### src/rtl/axi_lii_pkg.sv
// Shared encodings, header field widths and header pack/unpack helpers for the
// AXI4-to-LII bridge.
package axi_lii_pkg;

    localparam int OP_W       = 2;
    localparam int LEN_W      = 8;
    localparam int SIZE_W     = 3;
    localparam int TAG_W      = 8;
    localparam int RESP_W     = 2;
    localparam int REQ_CTL_W  = OP_W + LEN_W + SIZE_W;
    localparam int RESP_HDR_W = OP_W + RESP_W + TAG_W;

    localparam logic [1:0] OP_READ    = 2'b00;
    localparam logic [1:0] OP_WRITE   = 2'b01;
    localparam logic [1:0] OP_RD_RESP = 2'b10;
    localparam logic [1:0] OP_WR_ACK  = 2'b11;

    localparam logic [1:0] RESP_OKAY   = 2'b00;
    localparam logic [1:0] RESP_SLVERR = 2'b10;

    typedef enum logic [1:0] {
        REQ_IDLE,
        REQ_HDR_RD,
        REQ_HDR_WR,
        REQ_SEND_W
    } req_state_t;

    typedef enum logic [1:0] {
        RSP_R_HDR,
        RSP_R_DATA,
        RSP_B_OUT,
        RSP_DRAIN
    } rsp_state_t;

    typedef struct packed {
        logic [OP_W-1:0]   op;
        logic [RESP_W-1:0] resp;
        logic [TAG_W-1:0]  tag;
    } resp_hdr_t;

    // Fixed-width leading part of a request header; address and tag follow it.
    function automatic logic [REQ_CTL_W-1:0] pack_req_ctl(
        input logic [OP_W-1:0]   op,
        input logic [LEN_W-1:0]  len,
        input logic [SIZE_W-1:0] size
    );
        return {op, len, size};
    endfunction

    // Splits the top bits of a response flit into op/resp/tag.
    function automatic resp_hdr_t unpack_resp_hdr(input logic [RESP_HDR_W-1:0] bits);
        return resp_hdr_t'(bits);
    endfunction

endpackage

### src/rtl/axi_lii_bridge_tag_fifo.sv
// In-order tag FIFO: remembers which tag the next response of one direction
// must carry. Occupancy doubles as the outstanding-transaction count.
module tag_fifo #(
    parameter int DEPTH = 4,
    parameter int WIDTH = 8
) (
    input  logic             clk,
    input  logic             rstn,
    input  logic             push,
    input  logic             pop,
    input  logic [WIDTH-1:0] din,
    output logic             full,
    output logic             empty,
    output logic [WIDTH-1:0] head
);

    localparam int PW = $clog2(DEPTH);

    logic [WIDTH-1:0] mem [DEPTH];
    logic [PW-1:0]    wr_ptr;
    logic [PW-1:0]    rd_ptr;
    logic [PW:0]      cnt;
    logic             do_push;
    logic             do_pop;

    assign full    = (cnt == (PW+1)'(DEPTH));
    assign empty   = (cnt == '0);
    assign head    = mem[rd_ptr];
    assign do_push = push && !full;
    assign do_pop  = pop && !empty;

    // Storage needs no reset; only the pointers decide what is valid.
    always_ff @(posedge clk) begin
        if (do_push) begin
            mem[wr_ptr] <= din;
        end
    end

    // Pointers and occupancy; push and pop together leave the count alone.
    always_ff @(posedge clk) begin
        if (!rstn) begin
            wr_ptr <= '0;
            rd_ptr <= '0;
            cnt    <= '0;
        end else begin
            if (do_push) begin
                wr_ptr <= wr_ptr + 1'b1;
            end
            if (do_pop) begin
                rd_ptr <= rd_ptr + 1'b1;
            end
            if (do_push && !do_pop) begin
                cnt <= cnt + 1'b1;
            end else if (!do_push && do_pop) begin
                cnt <= cnt - 1'b1;
            end
        end
    end

endmodule

### src/rtl/axi_lii_bridge.sv
// AXI4 slave to LII request/response bridge. AR/AW are arbitrated round-robin
// into request headers (writes followed by their W beats); response packets are
// checked against in-order expected tags and turned into R and B beats.
module axi_lii_bridge
    import axi_lii_pkg::*;
#(
    parameter int AXI_AW  = 48,
    parameter int AXI_DW  = 64,
    parameter int LII_DW  = 128,
    parameter int MAX_OUT = 4
) (
    input  logic                clk,
    input  logic                rstn,

    input  logic [AXI_AW-1:0]   aximm_araddr,
    input  logic [7:0]          aximm_arlen,
    input  logic [2:0]          aximm_arsize,
    input  logic                aximm_arvalid,
    output logic                aximm_arready,

    input  logic [AXI_AW-1:0]   aximm_awaddr,
    input  logic [7:0]          aximm_awlen,
    input  logic [2:0]          aximm_awsize,
    input  logic                aximm_awvalid,
    output logic                aximm_awready,

    input  logic [AXI_DW-1:0]   aximm_wdata,
    input  logic [AXI_DW/8-1:0] aximm_wstrb,
    input  logic                aximm_wlast,
    input  logic                aximm_wvalid,
    output logic                aximm_wready,

    output logic [AXI_DW-1:0]   aximm_rdata,
    output logic [1:0]          aximm_rresp,
    output logic                aximm_rlast,
    output logic                aximm_rvalid,
    input  logic                aximm_rready,

    output logic [1:0]          aximm_bresp,
    output logic                aximm_bvalid,
    input  logic                aximm_bready,

    output logic [LII_DW-1:0]   lii_req_tdata,
    output logic [LII_DW/8-1:0] lii_req_tkeep,
    output logic [LII_DW/8-1:0] lii_req_tstrb,
    output logic                lii_req_tlast,
    output logic [7:0]          lii_req_src,
    output logic [7:0]          lii_req_dst,
    output logic                lii_req_tvalid,
    input  logic                lii_req_tready,

    input  logic [LII_DW-1:0]   lii_resp_tdata,
    input  logic [LII_DW/8-1:0] lii_resp_tkeep,
    input  logic [LII_DW/8-1:0] lii_resp_tstrb,
    input  logic                lii_resp_tlast,
    input  logic [7:0]          lii_resp_src,
    input  logic [7:0]          lii_resp_dst,
    input  logic                lii_resp_tvalid,
    output logic                lii_resp_tready,

    input  logic [7:0]          cfg_src,
    input  logic [7:0]          cfg_dst,
    output logic                err_tag_mismatch,
    output logic                err_unexpected,
    input  logic                err_clr
);

    localparam int CW        = $clog2(MAX_OUT);
    localparam int REQ_HDR_W = REQ_CTL_W + AXI_AW + TAG_W;

    req_state_t             req_state, req_next;
    rsp_state_t             rsp_state, rsp_next;
    logic                   prefer_ar;
    logic [LII_DW-1:0]      hdr_q;
    logic [CW-1:0]          rd_ctr, wr_ctr;
    logic [TAG_W-1:0]       rd_tag, wr_tag;
    logic                   grant_ar, grant_aw;
    logic                   ar_elig, aw_elig;
    logic [LII_DW-1:0]      w_flit;
    logic [LII_DW/8-1:0]    w_keep;

    logic                   rd_full, rd_empty, wr_full, wr_empty;
    logic [TAG_W-1:0]       rd_head, wr_head;
    logic                   rd_pop, wr_pop;

    resp_hdr_t              rh;
    logic                   rd_expected, wr_expected;
    logic [1:0]             resp_q, resp_d;
    logic                   set_mismatch, set_unexp;
    logic                   unused_resp_bits;

    // Response sideband and payload bits above the R data are never interpreted.
    assign unused_resp_bits = ^{lii_resp_tdata, lii_resp_tkeep, lii_resp_tstrb,
                                lii_resp_src, lii_resp_dst};

    assign lii_req_src = cfg_src;
    assign lii_req_dst = cfg_dst;
    assign rd_tag      = {1'b0, 7'(rd_ctr)};
    assign wr_tag      = {1'b1, 7'(wr_ctr)};
    assign ar_elig     = aximm_arvalid && !rd_full;
    assign aw_elig     = aximm_awvalid && !wr_full;

    // Header layout with the populated fields at the MSB end, remainder zero.
    function automatic logic [LII_DW-1:0] build_req_hdr(
        input logic [1:0]        op,
        input logic [7:0]        len,
        input logic [2:0]        size,
        input logic [AXI_AW-1:0] addr,
        input logic [TAG_W-1:0]  tag
    );
        logic [LII_DW-1:0] h;
        h = '0;
        h[LII_DW-1 -: REQ_HDR_W] = {pack_req_ctl(op, len, size), addr, tag};
        return h;
    endfunction

    // W beats sit in the low bits of a data flit; keep/strobe mirror wstrb.
    always_comb begin
        w_flit = '0;
        w_keep = '0;
        w_flit[AXI_DW-1:0]   = aximm_wdata;
        w_keep[AXI_DW/8-1:0] = aximm_wstrb;
    end

    tag_fifo #(.DEPTH(MAX_OUT), .WIDTH(TAG_W)) u_rd_tags (
        .clk   (clk),
        .rstn  (rstn),
        .push  (grant_ar),
        .pop   (rd_pop),
        .din   (rd_tag),
        .full  (rd_full),
        .empty (rd_empty),
        .head  (rd_head)
    );

    tag_fifo #(.DEPTH(MAX_OUT), .WIDTH(TAG_W)) u_wr_tags (
        .clk   (clk),
        .rstn  (rstn),
        .push  (grant_aw),
        .pop   (wr_pop),
        .din   (wr_tag),
        .full  (wr_full),
        .empty (wr_empty),
        .head  (wr_head)
    );

    // Request side: arbitration in IDLE, then header and (for writes) W beats.
    always_comb begin
        req_next       = req_state;
        grant_ar       = 1'b0;
        grant_aw       = 1'b0;
        aximm_arready  = 1'b0;
        aximm_awready  = 1'b0;
        aximm_wready   = 1'b0;
        lii_req_tvalid = 1'b0;
        lii_req_tdata  = hdr_q;
        lii_req_tkeep  = '1;
        lii_req_tstrb  = '0;
        lii_req_tlast  = 1'b0;
        case (req_state)
            REQ_IDLE: begin
                if (rstn) begin
                    if (ar_elig && (!aw_elig || prefer_ar)) begin
                        grant_ar = 1'b1;
                        req_next = REQ_HDR_RD;
                    end else if (aw_elig) begin
                        grant_aw = 1'b1;
                        req_next = REQ_HDR_WR;
                    end
                    aximm_arready = grant_ar;
                    aximm_awready = grant_aw;
                end
            end
            REQ_HDR_RD: begin
                lii_req_tvalid = 1'b1;
                lii_req_tlast  = 1'b1;
                if (lii_req_tready) begin
                    req_next = REQ_IDLE;
                end
            end
            REQ_HDR_WR: begin
                lii_req_tvalid = 1'b1;
                if (lii_req_tready) begin
                    req_next = REQ_SEND_W;
                end
            end
            REQ_SEND_W: begin
                lii_req_tvalid = aximm_wvalid;
                aximm_wready   = lii_req_tready;
                lii_req_tdata  = w_flit;
                lii_req_tkeep  = w_keep;
                lii_req_tstrb  = w_keep;
                lii_req_tlast  = aximm_wlast;
                if (aximm_wvalid && lii_req_tready && aximm_wlast) begin
                    req_next = REQ_IDLE;
                end
            end
            default: req_next = REQ_IDLE;
        endcase
    end

    // Request state, round-robin pointer, header register and tag counters.
    always_ff @(posedge clk) begin
        if (!rstn) begin
            req_state <= REQ_IDLE;
            prefer_ar <= 1'b0;
            hdr_q     <= '0;
            rd_ctr    <= '0;
            wr_ctr    <= '0;
        end else begin
            req_state <= req_next;
            if (grant_ar) begin
                hdr_q     <= build_req_hdr(OP_READ, aximm_arlen, aximm_arsize, aximm_araddr, rd_tag);
                rd_ctr    <= rd_ctr + 1'b1;
                prefer_ar <= 1'b0;
            end else if (grant_aw) begin
                hdr_q     <= build_req_hdr(OP_WRITE, aximm_awlen, aximm_awsize, aximm_awaddr, wr_tag);
                wr_ctr    <= wr_ctr + 1'b1;
                prefer_ar <= 1'b1;
            end
        end
    end

    assign rh          = unpack_resp_hdr(lii_resp_tdata[LII_DW-1 -: RESP_HDR_W]);
    assign rd_expected = (rh.op == OP_RD_RESP) && !rd_empty && !lii_resp_tlast;
    assign wr_expected = (rh.op == OP_WR_ACK) && !wr_empty && lii_resp_tlast;

    // Response side: decode header, stream R beats, present B, or drain junk.
    always_comb begin
        rsp_next        = rsp_state;
        lii_resp_tready = 1'b0;
        aximm_rvalid    = 1'b0;
        aximm_rdata     = lii_resp_tdata[AXI_DW-1:0];
        aximm_rresp     = resp_q;
        aximm_rlast     = lii_resp_tlast;
        aximm_bvalid    = 1'b0;
        aximm_bresp     = resp_q;
        rd_pop          = 1'b0;
        wr_pop          = 1'b0;
        resp_d          = resp_q;
        set_mismatch    = 1'b0;
        set_unexp       = 1'b0;
        case (rsp_state)
            RSP_R_HDR: begin
                if (rstn) begin
                    lii_resp_tready = 1'b1;
                    if (lii_resp_tvalid) begin
                        if (rd_expected) begin
                            set_mismatch = (rh.tag != rd_head);
                            resp_d       = set_mismatch ? RESP_SLVERR : rh.resp;
                            rsp_next     = RSP_R_DATA;
                        end else if (wr_expected) begin
                            set_mismatch = (rh.tag != wr_head);
                            resp_d       = set_mismatch ? RESP_SLVERR : rh.resp;
                            rsp_next     = RSP_B_OUT;
                        end else begin
                            set_unexp = 1'b1;
                            if (!lii_resp_tlast) begin
                                rsp_next = RSP_DRAIN;
                            end
                        end
                    end
                end
            end
            RSP_R_DATA: begin
                aximm_rvalid    = lii_resp_tvalid;
                lii_resp_tready = aximm_rready;
                if (lii_resp_tvalid && aximm_rready && lii_resp_tlast) begin
                    rd_pop   = 1'b1;
                    rsp_next = RSP_R_HDR;
                end
            end
            RSP_B_OUT: begin
                aximm_bvalid = 1'b1;
                if (aximm_bready) begin
                    wr_pop   = 1'b1;
                    rsp_next = RSP_R_HDR;
                end
            end
            RSP_DRAIN: begin
                lii_resp_tready = 1'b1;
                if (lii_resp_tvalid && lii_resp_tlast) begin
                    rsp_next = RSP_R_HDR;
                end
            end
            default: rsp_next = RSP_R_HDR;
        endcase
    end

    // Response state and the response code latched from the header.
    always_ff @(posedge clk) begin
        if (!rstn) begin
            rsp_state <= RSP_R_HDR;
            resp_q    <= RESP_OKAY;
        end else begin
            rsp_state <= rsp_next;
            resp_q    <= resp_d;
        end
    end

    // Sticky error flags; a clear wins over an error arriving in the same cycle.
    always_ff @(posedge clk) begin
        if (!rstn) begin
            err_tag_mismatch <= 1'b0;
            err_unexpected   <= 1'b0;
        end else if (err_clr) begin
            err_tag_mismatch <= 1'b0;
            err_unexpected   <= 1'b0;
        end else begin
            if (set_mismatch) begin
                err_tag_mismatch <= 1'b1;
            end
            if (set_unexp) begin
                err_unexpected <= 1'b1;
            end
        end
    end

endmodule

### config.mk
export PLATFORM = ihp-sg13g2
export DESIGN_NAME = axi_lii_bridge
export DESIGN_NICKNAME = d
export VERILOG_FILES = /design/src/rtl/axi_lii_pkg.sv /design/src/rtl/axi_lii_bridge_tag_fifo.sv /design/src/rtl/axi_lii_bridge.sv
export SDC_FILE = /design/constraint.sdc
export NUM_CORES = 1
export LEC_CHECK = 0
export BUFFER_PORTS_ARGS = -buffer_cell sg13g2_buf_2
export CORE_AREA = 18 18 275 150
export DETAILED_ROUTE_END_ITERATION = 16
export DIE_AREA = 0 0 293 168
export PLACE_DENSITY = 0.84
export SLEW_MARGIN = 40
export SYNTH_ARGS = -nofsm -noshare
export SYNTH_HDL_FRONTEND = slang
export SYNTH_SLANG_ARGS = --single-unit
### constraint.sdc
create_clock -name clk -period 1.1 [get_ports clk]
set_input_delay 0.11 -clock clk [delete_from_list [all_inputs] [get_ports clk]]
set_output_delay 0.11 -clock clk [all_outputs]
set_load 0.02 [all_outputs]
==> metrics.cfg, run 1 <==
[clocking]
numClockSinks=108
tritoncts=built
clk_latency_ns=0.31
max-clock-path-buffers=2
h-tree-depth=4
cts.clk_slew.worst_paths_ns=0.03
numCtsBuffers=17
clockRootBuffer=buf_8

[grt]
grt_overflow=0
track_usage_pct=12.2
antenna_found_initial=0
grt_max_degree=17
grt_first_pass_wirelength_um=66000
grt_pass1_vias=7708

[power]
ir_drop_mv=8.09
p_leak_uw=0.987
powerDensity_nw_per_um2=627
p_total_uw=13500

[floorplan]
die_x_um=293
io_pins=649
design.core.area_um2=32900
die_area_um2=49200
row_count=34
tap_cells=0
initial_utilization_pct=36.6
die_y_um=168

[logic_synthesis]
ys_top_cells_by_area=dfrbpq_1, and2_1, buf_1
syn_inst=803
syn_area_um2=12100
yosysTopAreaCell=dfrbpq_1
yosysUniqueCellTypes=39
ys_ff_latch=108
synth_ff_type=dfrbpq_1
yosysSeqAreaShare_pct=43.9
synth_top_cell_area_share_pct=43.9
avgSynthCellArea_um2=15.0
ys_warn_count=1

[timing]
drv_fanout=1
tightest_slew_ns=0.223
slew_headroom_pct=91.1
timing.fmax_ghz=0.746
worst_slack_ns=-0.240
finalClockSkew_ns=0.0197
period_minus_slack_ns=1.34
finalHoldViolCount=0
slew_violations=0
setup_viol=250
rsz0062_at_grt=yes
fin_crit_sh_pct=122

[placed_design]
dp_cells=1268
io_buffer_count=377
dpl.hpwl_um=37200
place_area_um2=16500
place_ws_ns=-0.162
gp_congestion=0.601

[finish]
most-common-layout-cells=buf_2, buf_8, tiehi
antenna_cells=0
layout_commonest_cell=buf_2
final_core_util_pct=65.4
num-nets-final=1745
drive_gt1_share_pct=44.6
instances_no_fill=1364
design_area_um2=21500
area_growth_pct=78.6

[min_path]
min_path_cells=3
hold_class=primary input to flop
min_from=aximm_araddr[14]
worstHoldEndpoint=hdr_q[81]

[critical_path]
crit_family=buffers and inverters
critPathArrivalTime_ns=1.23
crit_type=flop to output port
crit-reg2reg-capture=hdr_q[96]
crit_top_cell=buf_16
slowest_delay_ns=0.20
r2r_cells=10
rrSetupSlack_ns=-0.23
cp-start-kind=flop
worstReg2RegStart=u_wr_tags.cnt[0]
critPathCaptureType=output port
worstPathCellList=nor2_2 > a21oi_2 > nor4_2 > buf_2 > buf_8 > buf_16 > buf_16
slowest_stage=dfrbpq_2
path_max_fanout=3
crit_buf_inv=4
cp.required_ns=0.99

[routing]
wl_um=50200
drt-initial-drc-count=471
drc_errors=0
wire_per_inst_um=36.8
vias_per_cell=5.62
dr.pass1.iters=5
vias=7670
drtAntennaViolNets=0

[job]
max-cap-violations=0

[run_status]
run_status=complete, but fails checks
violations=fanout limit, setup timing

-- cell type report --
type / instances / area [um^2]
Fill cell: 1505 / 11400
Timing Repair Buffer: 575 / 8870
Multi-Input combinational cell: 513 / 5540
Sequential cell: 108 / 5310
Tie cell: 119 / 864
Clock buffer: 28 / 829
Inverter: 17 / 114
Clock inverter: 4 / 21.8
-- through the flow --
| stage | TNS, ns | hold slack, ns |
|---|---|---|
| floorplan | -0.888 | 0.243 |
| global placement | -6.36 | 0.220 |
| detailed placement | -9.51 | 0.220 |
| CTS | -30.69 | 0.000504 |
| global route | -53.27 | -0.00827 |
| finish | -38.69 | 0.0222 |
-- how the worst max path moves through the flow --
stage | from | end | slack, ns | depth (start not counted)
CTS | req_state[0] | lii_req_tdata[59] | -0.21 | 8
global placement | u_wr_tags.cnt[0] | hdr_q[93] | -0.12 | 9
detailed placement | u_rd_tags.cnt[0] | hdr_q[96] | -0.16 | 8
finish | u_wr_tags.cnt[0] | aximm_arready | -0.24 | 7
global route | u_wr_tags.cnt[0] | hdr_q[96] | -0.30 | 10
floorplan | rsp_state[0] | u_rd_tags.cnt[1] | -0.06 | 7
-- routing by layer --
layer	wire (um)	global-route usage [%]	vias up	part of all wire (%)
Metal1	-	-	3674	-
Metal2	25600	28.1	3680	51
Metal3	22200	20.5	308	44
Metal4	2220	0.632	8	4.4
Metal5	248	0.238	-	0.49
-- cells in the mapped netlist (all sizes together), types with 5 or more instances --
| cell | instances |
|---|---|
| a21oi | 55 |
| nand2b | 12 |
| buf | 163 |
| mux2 | 40 |
| and3 | 20 |
| xor2 | 5 |
| nor3 | 5 |
| and2 | 139 |
| nand2 | 63 |
| dfrbpq | 108 |
| o21ai | 7 |
| a22oi | 64 |
| nand3 | 5 |
| xnor2 | 14 |
| nor2b | 8 |
| inv | 17 |
| nor2 | 54 |
-- state kept, by name, indices dropped and copies added (netlist names), named ones only --
signal            flops
req_state             2
u_rd_tags.cnt         3
u_rd_tags.rd_ptr      2
rd_ctr                2
rsp_state             2
err_tag_mismatch      1
u_rd_tags.mem         8
u_rd_tags.wr_ptr      2
u_wr_tags.mem         8
hdr_q                62
wr_ctr                2
u_wr_tags.wr_ptr      2
aximm_bresp           2
err_unexpected        1
u_wr_tags.cnt         3
u_wr_tags.rd_ptr      2
-- repair_timing --
item,CTS,global route
pin swaps,84,68
hold endpoints to repair,9,6
setup buffers,34,27
setup endpoints to repair,251,259
hold buffers,10,6
gates resized for setup,226,152
-- cell families (layout without fill, tap and decap cells) --
family	count (synthesis)	count (layout)	share of synthesized area, %
simple gates	320	320	23.7
buf+inv	180	624	11.8
flops	108	108	43.9
mux	44	44	7.28
xor+xnor	19	19	2.29
compound gates	130	130	10.9
other cells	2	119	0.120
-- where the power goes --
part           internal (uW)  switching (uW)
clock network           2300            1310
logic                   2280            1690
registers               5780             159
total                  10400            3160
-- tightest hold or removal path, cell delays in order --
cell and delay, ns:
buf_2 0.06, a22oi_1 0.06, a21oi_1 0.06
(Power assumes the default switching activity.)
==> run 2, diff against run 1 <==
Settings changed: CTS_BUF_LIST set to sg13g2_buf_16.
==> metrics.cfg, run 2 (synthesis results as in run 1) <==
[timing]
drv_fanout=1  ; unchanged
tightest_slew_ns=0.214  ; was 0.223 ns
fin_crit_sh_pct=119  ; was 122%
rsz0062_at_grt=yes  ; unchanged
finalClockSkew_ns=0.00963  ; was 0.0197 ns
worst_slack_ns=-0.207  ; was -0.240 ns
finalHoldViolCount=0  ; unchanged
timing.fmax_ghz=0.765  ; was 0.746 GHz
period_minus_slack_ns=1.31  ; was 1.34 ns
setup_viol=249  ; was 250
hold_ws_ns=0.0933  ; was 0.0222 ns
slew_violations=0  ; unchanged
slew_headroom_pct=91.5  ; was 91.1%

[grt]
antenna_found_initial=1  ; was 0
track_usage_pct=12.2  ; about the same
grt_pass1_vias=7739  ; was 7708
grt_max_degree=17  ; unchanged
grt_first_pass_wirelength_um=65900  ; was 66000 um
grt_overflow=0  ; unchanged

[critical_path]
crit_path_end=hdr_q[119]  ; was aximm_arready
worstReg2RegStart=u_wr_tags.cnt[0]  ; unchanged
cp.depth=11  ; was 7
crit_type=flop to flop  ; was flop to output port
crit_top_cell=buf_16  ; unchanged
crit_buf_inv=5  ; was 4
worstPathCellList=nor2_2 > a21oi_2 > nand2b_2 > buf_2 > nand2_2 > inv_4 > buf_8 > buf_16 > buf_16 > a22oi_1 > a21oi_1  ; was nor2_2 > a21oi_2 > nor4_2 > buf_2 > buf_8 > buf_16 > buf_16
path_max_fanout=8  ; was 3
cp.required_ns=1.18  ; was 0.99 ns
crit_start=u_wr_tags.cnt[0]  ; unchanged
critPathCaptureType=flop  ; was output port
cp-start-kind=flop  ; unchanged
crit-reg2reg-capture=hdr_q[119]  ; was hdr_q[96]
critPathArrivalTime_ns=1.39  ; was 1.23 ns
slowest_stage=dfrbpq_2  ; unchanged
rrSetupSlack_ns=-0.21  ; was -0.23 ns
crit_family=buffers and inverters  ; unchanged
slowest_delay_ns=0.20  ; about the same
r2r_cells=11  ; was 10

[finish]
regMostFlops=hdr_q  ; unchanged
area_growth_pct=79.3  ; was 78.6%
layout_commonest_cell=buf_2  ; unchanged
largest_register_ff_count=62  ; unchanged
reg_top3=hdr_q x62, u_rd_tags.mem x8, u_wr_tags.mem x8  ; unchanged
drive_gt1_share_pct=46.5  ; was 44.6%
num-nets-final=1732  ; was 1745
most-common-layout-cells=buf_2, buf_8, tiehi  ; unchanged

[routing]
drt-initial-drc-count=607  ; was 471
drtAntennaViolNets=0  ; unchanged
drc_errors=0  ; unchanged
wl_um=50900  ; was 50200 um
vias_per_cell=5.75  ; was 5.62
wire_per_inst_um=37.6  ; was 36.8 um
dr.pass1.iters=5  ; unchanged
vias=7779  ; was 7670

[power]
ir_drop_mv=10.9  ; was 8.09 mV
p_leak_uw=0.985  ; was 0.987 uW
powerDensity_nw_per_um2=628  ; was 627 nW/um^2
p_total_uw=13600  ; was 13500 uW

[clocking]
numClockSinks=108  ; unchanged
clockRootBuffer=buf_16  ; was buf_8
cts.clk_slew.worst_paths_ns=0.03  ; about the same
h-tree-depth=4  ; unchanged
clk_latency_ns=0.22  ; was 0.31 ns
numCtsBuffers=17  ; unchanged
cts_hold_buf=0  ; was 10
max-clock-path-buffers=2  ; unchanged
tritoncts=built  ; unchanged

[min_path]
hold_class=primary input to flop  ; unchanged

[floorplan]
io_pins=649  ; unchanged
die_y_um=168  ; unchanged
die_area_um2=49200  ; unchanged
initial_utilization_pct=36.6  ; unchanged
design.core.area_um2=32900  ; unchanged
row_count=34  ; unchanged
die_x_um=293  ; unchanged
tap_cells=0  ; unchanged

[placed_design]
gp_congestion=0.601  ; unchanged
io_buffer_count=377  ; unchanged
dpl.hpwl_um=37200  ; unchanged

[run_status]
run_status=complete, but fails checks  ; unchanged
violations=fanout limit, setup timing  ; unchanged

[job]
max-cap-violations=0  ; unchanged

==> run 2: cell types whose count changed in the layout (fill, tap and decap cells not counted), moves of 3 or more <==
cell / change
buf_4: -3
inv_1: +11
buf_16: +8
buf_1: -16
and2_1: -6
dlygate4sd3_1: -16
and2_2: +6
==> run 2: cell type report <==
type | count | area (um^2)
clock inverters | 15 | 81.6
fillers | 1511 | 11300
inverters | 17 | 118
diodes | 1 | 5.44
flip-flops and latches | 108 | 5310
clock buffers | 17 | 771
tie cells | 119 | 864
repair buffers | 562 | 8910
multi-input cells | 513 | 5580
==> run 2: worst min-delay path: cells and delay by family <==
kind	cells	cell delay, ns
AOI/OAI and AO/OA	1	0.06
and+or+nand+nor	1	0.05
buffers and inverters	1	0.06
==> run 2: routing by layer <==
layer | global-route usage, % | vias up | routed length [um]
Metal5 | 0.238 | - | 267
Metal4 | 0.307 | 15 | 2690
Metal3 | 20.6 | 373 | 22400
Metal2 | 28.2 | 3747 | 25500
Metal1 | - | 3644 | -
==> run 2: what timing repair did <==
item	CTS	global route
gates resized for setup	258	147
pin swaps	100	116
setup buffers	42	21
setup endpoints to repair	251	260
==> run 2: worst min path at each step <==
| stage | from | slack, ns | end | depth (start not counted) |
|---|---|---|---|---|
| after CTS | aximm_araddr[14] | 0.07 | hdr_q[81] | 3 |
| after global routing | err_clr | 0.08 | err_unexpected | 3 |
| after global placement | lii_resp_tdata[24] | 0.22 | aximm_rdata[24] | 0 |
| after floorplan | err_clr | 0.24 | err_unexpected | 2 |
| final | lii_resp_tdata[125] | 0.09 | aximm_bresp[1] | 3 |
| after detailed placement | lii_resp_tdata[24] | 0.22 | aximm_rdata[24] | 0 |
==> run 2: metrics by stage <==
step / TNS, ns / std cells / utilization [%] / cell area (um^2) / worst slack (ns)
floorplan: -0.888 / 920 / - / 13000 / -0.0573
global placement: -6.36 / 1268 / 50.1 / 16500 / -0.124
detailed placement: -9.51 / 1268 / 50.1 / 16500 / -0.162
CTS: -21.33 / 1340 / 62.1 / 20500 / -0.159
global route: -38.96 / 1352 / 65.7 / 21600 / -0.264
finish: -23.51 / 1352 / 65.7 / 21600 / -0.207
==> run 2: where the power goes <==
part           internal, uW  total, uW  switching, uW
combinational          2340       4060           1720
clock                  2280       3590           1310
sequential             5780       5940            160
==> run 3, diff against run 2 <==
--- a/config.mk
+++ b/config.mk
@@ -7,11 +7,12 @@
 export LEC_CHECK = 0
 export BUFFER_PORTS_ARGS = -buffer_cell sg13g2_buf_2
-export CORE_AREA = 18 18 275 150
+export CORE_AREA = 18 18 299 162
 export CTS_BUF_LIST = sg13g2_buf_16
 export DETAILED_ROUTE_END_ITERATION = 16
-export DIE_AREA = 0 0 293 168
-export PLACE_DENSITY = 0.84
+export DIE_AREA = 0 0 317 180
+export PLACE_DENSITY = 0.85
 export SLEW_MARGIN = 40
 export SYNTH_ARGS = -nofsm -noshare
 export SYNTH_HDL_FRONTEND = slang
+export SYNTH_HIERARCHICAL = 1
 export SYNTH_SLANG_ARGS = --single-unit
==> constraint.sdc (replaced) <==
create_clock -name clk -period 1.1 [get_ports clk]
set_input_delay 0.055 -clock clk [delete_from_list [all_inputs] [get_ports clk]]
set_output_delay 0.055 -clock clk [all_outputs]
set_load 0.02 [all_outputs]
==> metrics.cfg, run 3 <==
[power]
ir_drop_mv=18.3  ; was 10.9 mV
combPwrFrac_pct=17.2  ; was 29.9%
p_switching_uw=4660  ; was 3190 uW
p_leak_uw=1.04  ; was 0.985 uW
powerDensity_nw_per_um2=720  ; was 628 nW/um^2
p_int_uw=16800  ; was 10400 uW
p_seq_share_pct=40.1  ; was 43.7%
pwr-share-clk_pct=42.7  ; was 26.4%
p_sw_share_pct=21.7  ; was 23.5%

[min_path]
worstHoldEndpoint=hdr_q[87]  ; was aximm_bresp[1]
min_from=aximm_araddr[20]  ; was lii_resp_tdata[125]
min_path_cells=3  ; unchanged
hold_class=primary input to flop  ; unchanged

[finish]
design_area_um2=29900  ; was 21600 um^2
area_growth_pct=81.7  ; was 79.3%
drive_gt1_share_pct=39.5  ; was 46.5%
instances_no_fill=1775  ; was 1352
num-nets-final=2167  ; was 1732
layout_commonest_cell=buf_2  ; unchanged
regMostFlops=hdr_q  ; unchanged
antenna_cells=0  ; was 1
largest_register_ff_count=62  ; unchanged
most-common-layout-cells=buf_2, buf_8, tiehi  ; unchanged
final_core_util_pct=76.2  ; was 65.7%
reg_top3=hdr_q x62, u_rd_tags/mem x32, u_wr_tags/mem x32  ; was hdr_q x62, u_rd_tags.mem x8, u_wr_tags.mem x8

[floorplan]
die_y_um=180  ; was 168 um
io_pins=649  ; unchanged
design.core.area_um2=39200  ; was 32900 um^2
tap_cells=0  ; unchanged
die_x_um=317  ; was 293 um
row_count=37  ; was 34
initial_utilization_pct=42.0  ; was 36.6%
die_area_um2=57100  ; was 49200 um^2

[placed_design]
dp_cells=1589  ; was 1268
io_buffer_count=377  ; unchanged
place_area_um2=21500  ; was 16500 um^2
place_ws_ns=-0.312  ; was -0.162 ns
gp_congestion=0.684  ; was 0.601
dpl.hpwl_um=40800  ; was 37200 um

[clocking]
tritoncts=built  ; unchanged
clockRootBuffer=buf_16  ; unchanged
h-tree-depth=5  ; was 4
numClockSinks=156  ; was 108
max-clock-path-buffers=3  ; was 2
numCtsBuffers=49  ; was 17
clk_latency_ns=0.29  ; was 0.22 ns
cts.clk_slew.worst_paths_ns=0.02  ; was 0.03 ns

[critical_path]
r2r_cells=12  ; was 11
crit-reg2reg-capture=u_rd_tags/mem[1][2]  ; was hdr_q[119]
critPathArrivalTime_ns=1.94  ; was 1.39 ns
slowest_stage=mux2_1  ; was dfrbpq_2
critPathCaptureType=flop  ; unchanged
rrSetupSlack_ns=-0.68  ; was -0.21 ns
worstReg2RegStart=u_wr_tags/cnt[0]  ; was u_wr_tags.cnt[0]
crit_type=flop to flop  ; unchanged
worstPathCellList=nand2b_2 > nor2_2 > nand2b_2 > o21ai_1 > buf_2 > nor2b_2 > buf_2 > and2_1 > o21ai_1 > nor2_2 > buf_8 > mux2_1  ; was nor2_2 > a21oi_2 > nand2b_2 > buf_2 > nand2_2 > inv_4 > buf_8 > buf_16 > buf_16 > a22oi_1 > a21oi_1
crit_start=u_wr_tags/cnt[0]  ; was u_wr_tags.cnt[0]
slowest_delay_ns=0.20  ; about the same
path_max_fanout=8  ; unchanged
cp-start-kind=flop  ; unchanged
cp.required_ns=1.26  ; was 1.18 ns

[timing]
drv_fanout=1  ; unchanged
slew_headroom_pct=88.6  ; was 91.5%
setup_viol=308  ; was 249
slew_violations=0  ; unchanged
fin_crit_sh_pct=162  ; was 119%
hold_ws_ns=0.0443  ; was 0.0933 ns
timing.fmax_ghz=0.562  ; was 0.765 GHz
finalHoldViolCount=0  ; unchanged
tightest_slew_ns=0.287  ; was 0.214 ns
rsz0062_at_grt=yes  ; unchanged
finalClockSkew_ns=0.0115  ; was 0.00963 ns
worst_slack_ns=-0.680  ; was -0.207 ns
period_minus_slack_ns=1.78  ; was 1.31 ns

[routing]
wl_um=80100  ; was 50900 um
wl_metal3_um=27900  ; was 22400 um
dr.pass1.iters=5  ; unchanged
drtAntennaViolNets=0  ; unchanged
drt-initial-drc-count=1617  ; was 607
drc_errors=0  ; unchanged
drt-metal2-wl_um=38600  ; was 25500 um
vias=11800  ; was 7779
wl_metal4_um=12800  ; was 2690 um
top_layer_used=Metal5  ; unchanged
vias_per_cell=6.65  ; was 5.75
wire_per_inst_um=45.1  ; was 37.6 um

[grt]
grt_overflow=0  ; unchanged
antenna_found_initial=0  ; was 1
grt_max_degree=17  ; unchanged
grt_first_pass_wirelength_um=96400  ; was 65900 um
track_usage_pct=15.1  ; was 12.2%
grt_pass1_vias=10600  ; was 7739

[run_status]
run_status=complete, but fails checks  ; unchanged
violations=fanout limit, setup timing  ; unchanged

[logic_synthesis]
syn_area_um2=16400  ; was 12100 um^2
synthTopCellsByCount=dfrbpq_1, buf_1, and2_1  ; was and2_1, buf_1, dfrbpq_1
ys_ff_latch=156  ; was 108
synth_most_common_cell=dfrbpq_1
yosysSeqAreaShare_pct=46.5  ; was 43.9%
syn_inst=969  ; was 803
ys_warn_count=5  ; was 1
synth_top_cell_area_share_pct=46.5  ; was 43.9%
synth_ff_type=dfrbpq_1  ; unchanged
yosysTopAreaCell=dfrbpq_1  ; unchanged
avgSynthCellArea_um2=17.0  ; was 15.0 um^2
ys_top_cells_by_area=dfrbpq_1, mux2_1, and2_1  ; was dfrbpq_1, and2_1, buf_1
yosysUniqueCellTypes=36  ; was 39

[job]
max-cap-violations=0  ; unchanged

## run 3: cell types whose count changed in the layout (fill, tap and decap cells not counted), sizes merged, moves of 44 or more
cell / change
buf: +89
dlygate4sd3: +82
dfrbpq: +48
o21ai: +60
mux2: +44
tielo: +44
inv: +49
a21oi: -45
tiehi: +52
nor2: +48
nand2: -49
## run 3: stage by stage
step           setup TNS, ns  power (uW)
2_1_floorplan         -42.57       10100
3_3_place_gp          -25.04       10800
3_5_place_dp          -34.81       10800
4_1_cts               -49.75       20500
5_1_grt              -108.16       21900
6_report              -91.83       21500
## run 3: worst max-delay path: cells and delay by family, from the launching register on
family / cells / cell delay (ns)
buffers and inverters: 3 / 0.35
and+or+nand+nor: 6 / 0.68
DFF: 1 / 0.19
muxes: 1 / 0.20
AOI/OAI and AO/OA: 2 / 0.22
## run 3: area by class of cell
type | instances | area (um^2)
repair buffers | 701 | 10900
fillers | 1195 | 9330
flip-flops and latches | 156 | 7650
multi-input cells | 573 | 7010
clock buffers | 49 | 2220
tie cells | 215 | 1560
inverters | 77 | 461
clock inverters | 4 | 21.8
## run 3: power by group through the flow
stage	Sequential, uW	Combinational (uW)	Clock [uW]
2_1_floorplan	8570	1520	0
3_3_place_gp	8600	2180	0
3_5_place_dp	8630	2220	0
4_1_cts	8580	3000	8900
5_1_grt	8660	3840	9370
6_report	8640	3700	9180
## run 3: cells by family after synthesis
family	count (synthesis)	synth area share (%)
AO/OA/AOI/OAI	144	8.79
XOR/XNOR	30	2.65
buffers and inverters	236	13.2
flip-flops	156	46.5
multiplexers	100	13.0
other	4	0.177
AND/OR/NAND/NOR	299	15.8
## run 3: worst max-delay path by stage
| stage | to | slack, ns | cells after the start |
|---|---|---|---|
| detailed placement | hdr_q[123] | -0.31 | 10 |
| finish | u_rd_tags/mem[1][2] | -0.68 | 12 |
| floorplan | u_wr_tags/mem[0][0] | -0.60 | 12 |
| global route | u_rd_tags/mem[1][2] | -0.75 | 12 |
| CTS | u_rd_tags/mem[1][2] | -0.35 | 12 |
| global placement | aximm_bresp[1] | -0.31 | 8 |
## run 3: per-layer routing
metal	vias up	global-route usage, %
Metal3	1399	18.8
Metal2	5659	41.8
Metal1	4674	-
Metal5	-	0.160
Metal4	67	2.57
## run 3: repair_timing
action	CTS	global route
endpoints found under the hold margin	42	0
setup buffers	25	43
hold buffers	82	0
resized for setup	331	170
endpoints found under the setup margin	299	310
pin swaps	84	38
